## src/rtl/ped_request_conditioner.sv

```systemverilog
// ped_request_conditioner
//   Cleans the raw North-South and East-West pedestrian push-buttons into request
//   levels for the traffic controller. Each channel runs its own pipeline:
//     - a 2-flop synchroniser,
//     - a debouncer,
//     - rising-edge press detection,
//     - a request FSM (IDLE -> PENDING -> SERVED -> COOLDOWN),
//     - stuck-button detection.
//   The two channels share no state.
//
// Ports
//   clk        in   system clock
//   rst        in   asynchronous active-low reset (0 = reset)
//   btn_NS     in   raw NS push-button, asynchronous, active-high
//   btn_EW     in   raw EW push-button, asynchronous, active-high
//   served_NS  in   controller level: NS pedestrians are being served
//   served_EW  in   controller level: EW pedestrians are being served
//   ped_NS     out  latched NS request level (registered)
//   ped_EW     out  latched EW request level (registered)
//   stuck_NS   out  NS button stuck flag (registered)
//   stuck_EW   out  EW button stuck flag (registered)

module ped_request_conditioner #(
  parameter int unsigned DEBOUNCE_CYCLES = 500000,
  parameter int unsigned COOLDOWN_CYCLES = 50000000,
  parameter int unsigned STUCK_CYCLES    = 1500000000
) (
  input  logic clk,
  input  logic rst,
  input  logic btn_NS,
  input  logic btn_EW,
  input  logic served_NS,
  input  logic served_EW,
  output logic ped_NS,
  output logic ped_EW,
  output logic stuck_NS,
  output logic stuck_EW
);

  localparam int unsigned N_CH   = 2;
  localparam int unsigned DEB_W  = $clog2(DEBOUNCE_CYCLES + 1);
  localparam int unsigned COOL_W = $clog2(COOLDOWN_CYCLES + 1);
  localparam int unsigned STK_W  = $clog2(STUCK_CYCLES + 1);

  localparam logic [DEB_W-1:0]  DEB_LAST  = DEB_W'(DEBOUNCE_CYCLES - 1);
  localparam logic [COOL_W-1:0] COOL_LAST = COOL_W'(COOLDOWN_CYCLES - 1);
  localparam logic [STK_W-1:0]  STK_MAX   = STK_W'(STUCK_CYCLES);

  typedef enum logic [1:0] {
    IDLE     = 2'd0,
    PENDING  = 2'd1,
    SERVED   = 2'd2,
    COOLDOWN = 2'd3
  } state_e;

  // Channel 0 is NS, channel 1 is EW.
  logic [N_CH-1:0] btn_w;
  logic [N_CH-1:0] served_w;
  logic [N_CH-1:0] ped_w;
  logic [N_CH-1:0] stuck_w;

  assign btn_w    = {btn_EW, btn_NS};
  assign served_w = {served_EW, served_NS};

  assign ped_NS   = ped_w[0];
  assign ped_EW   = ped_w[1];
  assign stuck_NS = stuck_w[0];
  assign stuck_EW = stuck_w[1];

  for (genvar ch = 0; ch < N_CH; ch++) begin : g_ch

    logic              sync1_q;
    logic              sync2_q;
    logic              deb_q;
    logic              deb_d;
    logic              deb_dly_q;
    logic [DEB_W-1:0]  deb_cnt_q;
    logic [DEB_W-1:0]  deb_cnt_d;
    logic [STK_W-1:0]  stk_cnt_q;
    logic [STK_W-1:0]  stk_cnt_d;
    logic              stuck_q;
    logic              stuck_d;
    logic [COOL_W-1:0] cool_cnt_q;
    logic [COOL_W-1:0] cool_cnt_d;
    state_e            state_q;
    state_e            state_d;
    logic              ped_q;
    logic              ped_d;
    logic              press_c;

    // Two-flop synchroniser for the asynchronous button; only sync2_q is used.
    always_ff @(posedge clk or negedge rst) begin
      if (!rst) begin
        sync1_q <= 1'b0;
        sync2_q <= 1'b0;
      end else begin
        sync1_q <= btn_w[ch];
        sync2_q <= sync1_q;
      end
    end

    // Debounce: the level only follows sync2_q after DEBOUNCE_CYCLES
    // consecutive cycles of disagreement; any agreement restarts the count.
    always_comb begin
      deb_d     = deb_q;
      deb_cnt_d = '0;
      if (sync2_q != deb_q) begin
        if (deb_cnt_q == DEB_LAST) begin
          deb_d = sync2_q;
        end else begin
          deb_cnt_d = deb_cnt_q + DEB_W'(1);
        end
      end
    end

    // Stuck detection: saturating count of cycles with the debounced level high.
    // The flag follows the next debounced level so it drops on the same edge
    // the debounced level returns to 0.
    always_comb begin
      stk_cnt_d = '0;
      if (deb_q) begin
        stk_cnt_d = (stk_cnt_q == STK_MAX) ? stk_cnt_q : stk_cnt_q + STK_W'(1);
      end
      stuck_d = deb_d && (stk_cnt_d == STK_MAX);
    end

    // Cooldown timer runs only while in COOLDOWN; it reads 0 on entry.
    always_comb begin
      cool_cnt_d = '0;
      if (state_q == COOLDOWN) begin
        cool_cnt_d = cool_cnt_q + COOL_W'(1);
      end
    end

    // Single-cycle press event on the debounced rising edge.
    assign press_c = deb_q & ~deb_dly_q;

    // Datapath registers.
    always_ff @(posedge clk or negedge rst) begin
      if (!rst) begin
        deb_q      <= 1'b0;
        deb_dly_q  <= 1'b0;
        deb_cnt_q  <= '0;
        stk_cnt_q  <= '0;
        stuck_q    <= 1'b0;
        cool_cnt_q <= '0;
      end else begin
        deb_q      <= deb_d;
        deb_dly_q  <= deb_q;
        deb_cnt_q  <= deb_cnt_d;
        stk_cnt_q  <= stk_cnt_d;
        stuck_q    <= stuck_d;
        cool_cnt_q <= cool_cnt_d;
      end
    end

    // FSM state register, with the registered request output.
    always_ff @(posedge clk or negedge rst) begin
      if (!rst) begin
        state_q <= IDLE;
        ped_q   <= 1'b0;
      end else begin
        state_q <= state_d;
        ped_q   <= ped_d;
      end
    end

    // FSM next state. A stuck flag rising while PENDING withdraws the request;
    // presses outside IDLE are dropped.
    always_comb begin
      state_d = state_q;
      case (state_q)
        IDLE: begin
          if (press_c && !stuck_q) begin
            state_d = PENDING;
          end
        end
        PENDING: begin
          if (stuck_d) begin
            state_d = IDLE;
          end else if (served_w[ch]) begin
            state_d = SERVED;
          end
        end
        SERVED: begin
          if (!served_w[ch]) begin
            state_d = COOLDOWN;
          end
        end
        COOLDOWN: begin
          if (cool_cnt_q == COOL_LAST) begin
            state_d = IDLE;
          end
        end
        default: begin
          state_d = IDLE;
        end
      endcase
    end

    // FSM output decode, taken from the next state so ped_q tracks state_q.
    always_comb begin
      ped_d = 1'b0;
      if (state_d == PENDING) begin
        ped_d = 1'b1;
      end
    end

    assign ped_w[ch]   = ped_q;
    assign stuck_w[ch] = stuck_q;

  end

endmodule

```

## config.mk

```make
export PLATFORM = asap7
export DESIGN_NAME = ped_request_conditioner
export DESIGN_NICKNAME = d
export VERILOG_FILES = /design/src/rtl/ped_request_conditioner.sv
export SDC_FILE = /design/constraint.sdc
export NUM_CORES = 1
export LEC_CHECK = 0
export BUFFER_PORTS_ARGS = -buffer_cell BUFx2_ASAP7_75t_R
export CORE_AREA = 1.5 1.5 17.1 23.4
export CORNER = BC
export CTS_BUF_LIST = BUFx16f_ASAP7_75t_R
export DETAILED_ROUTE_END_ITERATION = 16
export DIE_AREA = 0 0 18.6 24.9
export SLEW_MARGIN = 20
export SYNTH_ARGS = -nofsm -noshare
export SYNTH_HDL_FRONTEND = slang
export SYNTH_SLANG_ARGS = --single-unit
```

## constraint.sdc

```tcl
# times in ps, capacitances in fF
create_clock -name clk -period 380 [get_ports clk]
set_input_delay 114 -clock clk [delete_from_list [all_inputs] [get_ports clk]]
set_output_delay 114 -clock clk [all_outputs]
set_load 10 [all_outputs]
```

* Word level (Yosys, flattened, before mapping)
Index checks and enable logic that the tools add are counted.
** Storage, ports and cells
- Input bits :: 6
- Bits in registers :: 168
- Output and inout port bits :: 4
- Logic and storage cells :: 84
** Operators by class
- Bitwise operators :: 4
- Reduce and logical (&&, ||, !) cells :: 8
- Multiplexer cells :: 28
- Eq/ne operators :: 18
- $add $sub $neg :: 6
** Operators with widths (number)
- $eq 31x31->1 const B :: 4
- $mux 31 :: 4
- $mux 19 :: 4
- $add 31x1->31 const B :: 2
- $add 26x1->26 const B :: 2
- $eq 26x26->1 const B :: 2
- $mux 26 :: 2
- $add 19x1->19 const B :: 2
- $eq 19x19->1 const B :: 2
- $mux 2 :: 10
- $pmux 2 s4 :: 2
- $eq 2x1->1 const B :: 4
- $eq 2x2->1 const B :: 4
- $mux 1 :: 6
- $logic_and 1x1->1 :: 4
- $logic_not 2->1 :: 2
- $and 1x1->1 :: 2
- $logic_not 1->1 :: 2
- $ne 1x1->1 :: 2
- $not 1->1 :: 2

* Depth between registers and ports, before layout
Gate-level depths: netlist of run 1.
- Depth in word-level cells :: 9
- Mapped depth :: 11
- Gate-level depth less buffers :: 8

* Worst setup path before layout of run 1
OpenSTA, ideal clock, no wires.
- Path kind :: register to register
- Start point :: reg g_ch[0].deb_cnt_q[0]
- End point :: reg g_ch[0].deb_cnt_q[18]
- Path buffers :: 1
- Data required time :: 365.4 ps
- Arrival :: 301.3 ps
- Clock period less this slack :: 316.0 ps
- Stages on the path, launching flop included :: 10
- Library setup time :: 14.6 ps
- Path slack :: 64.0 ps
- Cell sequence :: DFFASRHQNx1 OR5x1 BUFx2 OR5x1 OR5x1 OR3x1 OR2x2 OR3x1 XNOR2x2 AND2x2
** On the way
- Cells in the longest elaborated chain, start to end :: 3
- Elaborated cells on any way between the ends :: 4
- Those cells by class :: add/sub: 1; eq/ne: 1; mux: 2
** RTL lines
- from (decl) :: line 77 : logic [DEB_W-1:0] deb_cnt_q;
- from (signal assigned) :: line 150 : deb_cnt_q <= deb_cnt_d;
- $add 19x1->19 / $eq 19x19->1 (equally long branches) :: line 111, 108
- $mux 19 (*) :: line 108 : if (deb_cnt_q == DEB_LAST) begin
- $mux 19 (*) :: line 107 : if (sync2_q != deb_q) begin
- net g_ch[0].deb_cnt_d[18] :: line 78 : logic [DEB_W-1:0] deb_cnt_d;
The timed path passes the listed nets; every way through them passes the cells marked *.

* Worst setup path in the final report of run 1
- Start point :: reg g_ch[0].stk_cnt_q[1]
- End point :: reg g_ch[0].state_q[1]
** On the way
- Cells in the longest elaborated chain, start to end :: 7
- Elaborated cells on any way between the ends :: 8
- Those cells by class :: add/sub: 1; eq/ne: 2; mux: 4; reduce/logical: 1
** RTL lines
- from (decl) :: line 79 : logic [STK_W-1:0] stk_cnt_q;
- from (signal assigned) :: line 151 : stk_cnt_q <= stk_cnt_d;
- $add 31x1->31 / $eq 31x31->1 (equally long branches) :: line 122 : stk_cnt_d = (stk_cnt_q == STK_MAX) ? stk_cnt_q : stk_cnt_q + STK_W'(1);
- $mux 31 (*) :: line 122
- $mux 31 (*) :: line 121 : if (deb_q) begin
- $eq 31x31->1 (*) :: line 124 : stuck_d = deb_d && (stk_cnt_d == STK_MAX);
- $logic_and 1x1->1 (*) :: line 124
- $mux 2 (*) :: line 179 : if (stuck_d) begin
- $pmux 2 s4 (*) :: line 172 : case (state_q)
- net g_ch[0].state_d[1] :: line 86 : state_e state_d;
- to (signal assigned) :: line 163 : state_q <= state_d;
- to (decl) :: line 85 : state_e state_q;
Marks and branches as above.

==> metrics.txt, run 1 <==
Rel. slew slack=a little over half; largest family of logic cells by synthesized area=simple AND/OR/NAND/NOR gates; Congestion Overflow GR=0; Tcrit/Tclk final=around 92%; final setup fails=0; post-CTS sizing=0; final WL=between 2 and 2.5 mm; RePlAce Congestion=approximately 0.57; largest net degree at the start of global routing=81; adder-cell share of the synthesized area=0%; Post-DRT Antenna Nets=0; status=complete, no violations; Final Cell Area=between 100 and 150 sq um; Pwr per Cell Area=about 8600 nW/um^2; Worst setup SP type=register; WP data required=421 ps; Achievable Freq=between 2 and 3 GHz; Setup Skew=around 12 ps; Initial DRT Pass Iterations=4; vias in the first global route=7370; maximum vdd drop=5.882 mV; WL per Instance=~1.8 um; hpwl dp=roughly 1.5 mm; die area=approximately 460 sq um; row count=80; Final Total Pwr=between 1 and 1.5 mW; n_diodes=0; area delta synth->final=14.63%; TritonCTS clock tree=built; worst min-delay path class=register to register; io pins=10; Final min period=about 350 ps; Tightest Pin Transition=~150 ps; fraction of registers with async set/reset=100.0%; FF+latch area=~64 sq um; crit-path max FO=13; vias per inst=6.925; Seq cells post-synth=~170; Cells after Synth=between 800 and 900; RSZ-0062 raised after global routing=false; Final nets=between 1000 and 1500; port bufs=9; GRT Resource Usage Total=roughly 5.7%; Max Cap Viol=0; CTS H-tree lvls=4; CP endpoint kind=register; sequential element share of the synthesized area=between 50% and 60%; setup bufs post-CTS=0; worst skew pair latency=roughly 54 ps; area of the multi-input gates=57.31 sq um; first-pass GRT wire length=3.512 mm; TritonCTS Buffers=17; Die X=between 15 and 20 um; crit path DAT=between 300 and 400 ps; CTS Buffer Depth=2; Final Hold Fails=0; Layout fillers=roughly 1700; Slew Viols, Final=0; Total Neg Setup Slack=0 ps; Die Y-Extent=24.90 um; Post-DP Area=between 100 and 150 sq um; Syn Std Cell Area=~130 sq um; Top FF cell, synth=DFFASRHQNx1; Distinct cells, synth=32; DRT iter0 DRCs=between 200 and 250; share of layout cells above drive strength 1=a little under a fifth; xor/xnor share of the synthesized area=roughly 5.3%; CTS sink cnt=roughly 170; Via Count=8172; Simple-Gate Fraction of Synth Area=33.11%; Initial Util=37.64%; leakage=65.04 nW; clk slew on worst S/H paths=roughly 10 ps; DRC viols=0; Syn. warnings=1; hold_buf cts=0; Root Buffer Master=BUFx16f; compound-gate portion of the synthesized area=about 6.9%; core region area=between 300 and 400 sq um; Synth Area per Inst=0.1522 sq um; Setup CP Type=register to register
[path summary, 6_finish.rpt]
path	from	end	slack, ps	cells after the start
setup / recovery	g_ch[0].stk_cnt_q[1]	g_ch[0].state_q[1]	32	8
hold / removal	g_ch[0].sync1_q	g_ch[0].sync2_q	27	1
setup reg to reg	g_ch[0].stk_cnt_q[1]	g_ch[0].state_q[1]	32	8
hold reg to reg	g_ch[0].sync1_q	g_ch[0].sync2_q	27	1
max in group asynchronous	rst	g_ch[0].deb_dly_q	226	2
min in group asynchronous	rst	g_ch[1].sync1_q	60	1
[layout make-up]
class | instances | share of cell area (%)
inverters | 75 | 2.263
clock inverters | 15 | 1.298
flip-flops and latches | 168 | 43.94
tie cells | 168 | 5.070
clock buffers | 17 | 3.762
repair buffers | 15 | 0.9053
multi-input cells | 562 | 39.54
well taps | 160 | 3.219
[power by group]
| part | leakage (nW) | switching [mW] | internal, mW |
|---|---|---|---|
| combinational | 41.5 | 0.0603 | 0.0289 |
| sequential | 17.1 | 0.0145 | 0.401 |
| clock | 6.45 | 0.304 | 0.434 |
[flip-flops by register name, summed over array words and instances (netlist names)]
register         count
ped_NS               1
g_ch.deb_q           2
ped_EW               1
g_ch.cool_cnt_q     52
g_ch.stk_cnt_q      62
g_ch.sync2_q         2
g_ch.deb_dly_q       2
stuck_EW             1
g_ch.sync1_q         2
stuck_NS             1
g_ch.deb_cnt_q      38
g_ch.state_q         4
[cells in the mapped netlist (24+ instances only)]
cell,n,area [sq um]
AND2x2,35,3.062
AND3x1,95,8.311
AND4x1,27,2.756
DFFASRHQNx1,168,63.69
INVx1,75,3.281
NAND2x1,76,6.648
NOR2x1,26,2.274
OAI21x1,30,3.499
OR2x2,39,3.412
OR3x1,61,5.336
OR4x1,37,3.776
OR5x1,24,2.799
[critical path, cell delays in order, from the launching register on]
cell and delay (ps):
DFFASRHQNx1 58, OR4x1 49, OR3x2 47, OR4x1 40
XNOR2x2 23, OR5x1 30, OR5x1 37, OA211x2 27
AO21x2 18
[stage by stage]
step                      setup WS, ps  utilization, %  std cells  hold WS (ps)
final                            31.51           43.15       1180         27.05
after detailed placement         45.70           40.96       1148         31.34
after floorplan                  64.04               -        998         30.83
after global routing             27.77           43.15       1180         29.67
after global placement           48.52           40.96       1148         31.12
after CTS                        40.63           43.15       1180         28.61
[cell usage in the layout, fill, tap and decap left out, drive strengths merged]
cell type / count
AND2: 35
AND3: 95
AND4: 27
AND5: 16
AO21: 16
AO221: 1
AO31: 2
AOI21: 4
AOI211: 2
AOI221: 1
BUF: 32
CKINVDC: 3
DFFASRHQN: 168
INV: 87
NAND2: 76
NOR2: 26
NOR3: 8
OA21: 11
OA211: 3
OA221: 1
OA31: 2
OAI21: 30
OR2: 39
OR3: 62
OR4: 39
OR5: 24
TIEHI: 168
XNOR2: 20
XOR2: 22
[layer usage]
metal | up-vias | wire length (um) | track usage, %
M7 | - | 5 | 0.1088
M6 | 4 | 0 | 0
M5 | 4 | 53 | 1.995
M4 | 48 | 102 | 1.178
M3 | 286 | 1128 | 11.90
M2 | 4738 | 819 | 12.47
M1 | 3092 | - | -
[logic make-up (layout without fill, tap and decap cells)]
| group | Yosys count | count (layout) |
|---|---|---|
| AND/OR/NAND/NOR | 447 | 447 |
| buffers and inverters | 100 | 122 |
| AO/OA/AOI/OAI | 73 | 73 |
| flip-flops | 168 | 168 |
| XOR/XNOR | 42 | 42 |
| other | 1 | 168 |
No activity file was read; power rests on OpenSTA's default activity.
==> run 2, diff against run 1 <==
--- a/config.mk
+++ b/config.mk
@@ -5,12 +5,13 @@
 export SDC_FILE = /design/constraint.sdc
 export NUM_CORES = 1
 export LEC_CHECK = 0
+export ABC_AREA = 1
 export BUFFER_PORTS_ARGS = -buffer_cell BUFx2_ASAP7_75t_R
-export CORE_AREA = 1.5 1.5 17.1 23.4
+export CORE_AREA = 1.5 1.5 19.4 26.6
 export CORNER = BC
 export CTS_BUF_LIST = BUFx16f_ASAP7_75t_R
 export DETAILED_ROUTE_END_ITERATION = 16
-export DIE_AREA = 0 0 18.6 24.9
+export DIE_AREA = 0 0 20.9 28.1
 export SLEW_MARGIN = 20
 export SYNTH_ARGS = -nofsm -noshare
 export SYNTH_HDL_FRONTEND = slang
==> metrics.txt, run 2 <==
Pwr per Cell Area=6347 nW/um^2 (was 8573 nW/um^2); DRC viols=0 (unchanged); critical-path cell list=NOR2x2 > NAND2x2 > NOR2x2 > NAND2x2 > XOR2x1 > OAI21x1 > NAND2x1 > INVx1 > NAND2x1 > NOR2x1 > NAND2x1 > AOI21x1 > NOR2x2 (was OR4x1 > OR3x2 > OR4x1 > XNOR2x2 > OR5x1 > OR5x1 > OA211x2 > AO21x2); Post-DRT Antenna Nets=0 (unchanged); clk slew on worst S/H paths=11 ps (was 10 ps); Root Buffer Master=BUFx16f (unchanged); setup bufs post-CTS=0 (unchanged); DRT iter0 DRCs=155 (was 212); Synth Area per Inst=0.1240 sq um (was 0.1522 sq um); share of layout cells above drive strength 1=10.46% (was 18.14%); Syn Std Cell Area=166.9 sq um (was 126.4 sq um); post-synth top area cell=DFFASRHQNx1 (unchanged); RSZ-0062 raised after global routing=false (unchanged); Initial DRT Pass Iterations=4 (unchanged); top post-synthesis cells by area=DFFASRHQNx1 (38%), NAND2x1 (14%), NOR2x1 (13%) (was DFFASRHQNx1 (50%), AND3x1 (6.6%), NAND2x1 (5.3%)); core region area=444.0 sq um (was 335.9 sq um); most common cell in the netlist=NAND2x1 (was DFFASRHQNx1); M4 wire len=118 um (was 102 um); CP endpoint kind=register (unchanged); Setup Skew=5.598 ps (was 12.47 ps); Achievable Freq=3.360 GHz (was 2.870 GHz); first-pass GRT wire length=5.116 mm (was 3.512 mm); Final min period=297.7 ps (was 348.5 ps); final WL=3.187 mm (was 2.109 mm); post-CTS sizing=0 (unchanged); Setup CP Type=register to register (unchanged); vias in the first global route=10370 (was 7370); Die Y-Extent=28.10 um (was 24.90 um); Total Neg Setup Slack=0 ps (unchanged); Crit-path slowest cell=DFFASRHQNx1 (unchanged); n_diodes=0 (unchanged); port bufs=9 (unchanged); Distinct cells, synth=34 (was 32); GRT Resource Usage Total=6.779% (was 5.657%); final setup margin=82.34 ps (was 31.51 ps); Layout fillers=2338 (was 1664); Seq cells post-synth=168 (unchanged); worst slack, placed=88.93 ps (was 45.70 ps); Regs by FF count=g_ch.stk_cnt_q x62, g_ch.cool_cnt_q x52, g_ch.deb_cnt_q x38 (unchanged); share of the synthesized area in the top cell type=38.15% (was 50.37%); hpwl dp=2.533 mm (was 1.486 mm); WL per Instance=1.850 um (was 1.787 um); TritonCTS Buffers=17 (unchanged); Die X=20.90 um (was 18.60 um); CTS sink cnt=168 (unchanged); Initial Util=37.60% (was 37.64%); Syn. warnings=1 (unchanged); hold_buf cts=0 (unchanged); TritonCTS clock tree=built (unchanged); Tcrit/Tclk final=78.33% (was 91.71%); worst skew pair latency=51 ps (was 54 ps); Via Count=10930 (was 8172); CP Buf/Inv Count=1 (was 0); RePlAce Congestion=0.5891 (was 0.5700); Top FF cell, synth=DFFASRHQNx1 (unchanged); crit path DAT=330 ps (was 390 ps); io pins=10 (unchanged); Final nets=1532 (was 1013); number of flip-flops under the largest register name=62 (unchanged); top sig layer=M5 (was M7); Post-DP Area=179.1 sq um (was 137.6 sq um); Final Hold Fails=0 (unchanged); row count=92 (was 80); crit-path max FO=9 (was 13); final setup fails=0 (unchanged); CTS Buffer Depth=2 (unchanged); CTS H-tree lvls=4 (unchanged); Max Cap Viol=0 (unchanged); most common cell after layout, fill and taps aside=NAND2x1; Worst setup SP type=register (unchanged); WP data required=412 ps (was 421 ps); vias per inst=6.341 (was 6.925); Final Total Pwr=1.184 mW (was 1.243 mW); commonest cells after routing, fill and taps aside=NAND2x1 (271), NOR2x1 (248), INVx1 (221) (was DFFASRHQNx1 (168), TIEHIx1 (168), AND3x1 (95)); M3 wire length=1.838 mm (was 1.128 mm); Congestion Overflow GR=0 (unchanged); WL M2=1.166 mm (was 819 um); Commonest cells post-synth=NAND2x1 (271), NOR2x1 (248), INVx1 (221), DFFASRHQNx1 (168), AND3x1 (72) (was DFFASRHQNx1 (168), AND3x1 (95), NAND2x1 (76), INVx1 (75), OR3x1 (61)); critical path's top delay family=simple AND/OR/NAND/NOR gates (unchanged); maximum vdd drop=4.777 mV (was 5.882 mV); fraction of registers with async set/reset=100.0% (unchanged); leakage=88.42 nW (was 65.04 nW); Cells after Synth=1346 (was 831); Rel. slew slack=53.97% (was 53.85%); Final Cell Area=186.6 sq um (was 144.9 sq um); Largest Register=g_ch.stk_cnt_q (unchanged); area delta synth->final=11.76% (was 14.63%); max incr delay on CP=63 ps (was 58 ps); status=complete, no violations (unchanged); Tightest Pin Transition=147.3 ps (was 147.7 ps); worst min-delay path class=register to register (unchanged); largest net degree at the start of global routing=53 (was 81); sequential element share of the synthesized area=38.15% (was 50.37%); Slew Viols, Final=0 (unchanged); die area=587.3 sq um (was 463.1 sq um)
run 2: changes by cell type in the layout (fill, tap and decap cells not counted), sizes merged, moves of 24 or more:
cell / delta
OR2: -37
NOR2: +239
AOI21: +51
NAND3: +30
NAND2: +202
OR4: -24
OR3: -61
INV: +149
OAI21: +31
run 2: power by group:
part	internal, mW	switching [mW]
registers	0.383	0.00211
logic	0.00755	0.0362
clock network	0.435	0.321
total	0.825	0.359
run 2: layout make-up:
class	instances	area [sq um]	area share, %
multi-input combinational	929	91.17	48.87
sequential	168	63.69	34.14
inverter	224	9.871	5.291
tie	168	7.348	3.939
clock buffer	17	5.453	2.923
tap	184	5.365	2.876
clock inverter	15	2.027	1.086
timing repair buffer	18	1.633	0.8753
run 2: logic make-up after synthesis:
family                 share of synthesized area (%)
AO/OA/AOI/OAI                                  11.45
flip-flops                                     38.15
AND/OR/NAND/NOR                                42.10
other                                        0.02620
buffers and inverters                          7.206
XOR/XNOR                                       1.066
run 2: metal layers:
layer	vias up	GRT usage, %
M6	0	0
M4	39	1.035
M7	-	0
M5	0	1.858
M2	6227	13.81
M1	4364	-
M3	295	15.83
run 2: worst paths after layout:
kind / from / endpoint / slack [ps] / cells past startpoint
setup / recovery: g_ch[1].stk_cnt_q[0] / ped_EW / 82 / 13
hold / removal: g_ch[0].sync1_q / g_ch[0].sync2_q / 32 / 1
setup reg to reg: g_ch[1].stk_cnt_q[0] / ped_EW / 82 / 13
hold reg to reg: g_ch[0].sync1_q / g_ch[0].sync2_q / 32 / 1
max in group asynchronous: rst / g_ch[0].stk_cnt_q[10] / 208 / 2
min in group asynchronous: rst / g_ch[1].stk_cnt_q[17] / 82 / 1
run 2: through the flow:
stage	cells	util [%]	hold WS [ps]
after global routing	1723	42.02	33.10
after floorplan	1513	-	30.83
after global placement	1691	40.33	31.35
final	1723	42.02	31.59
after CTS	1723	42.02	31.59
after detailed placement	1691	40.33	31.45
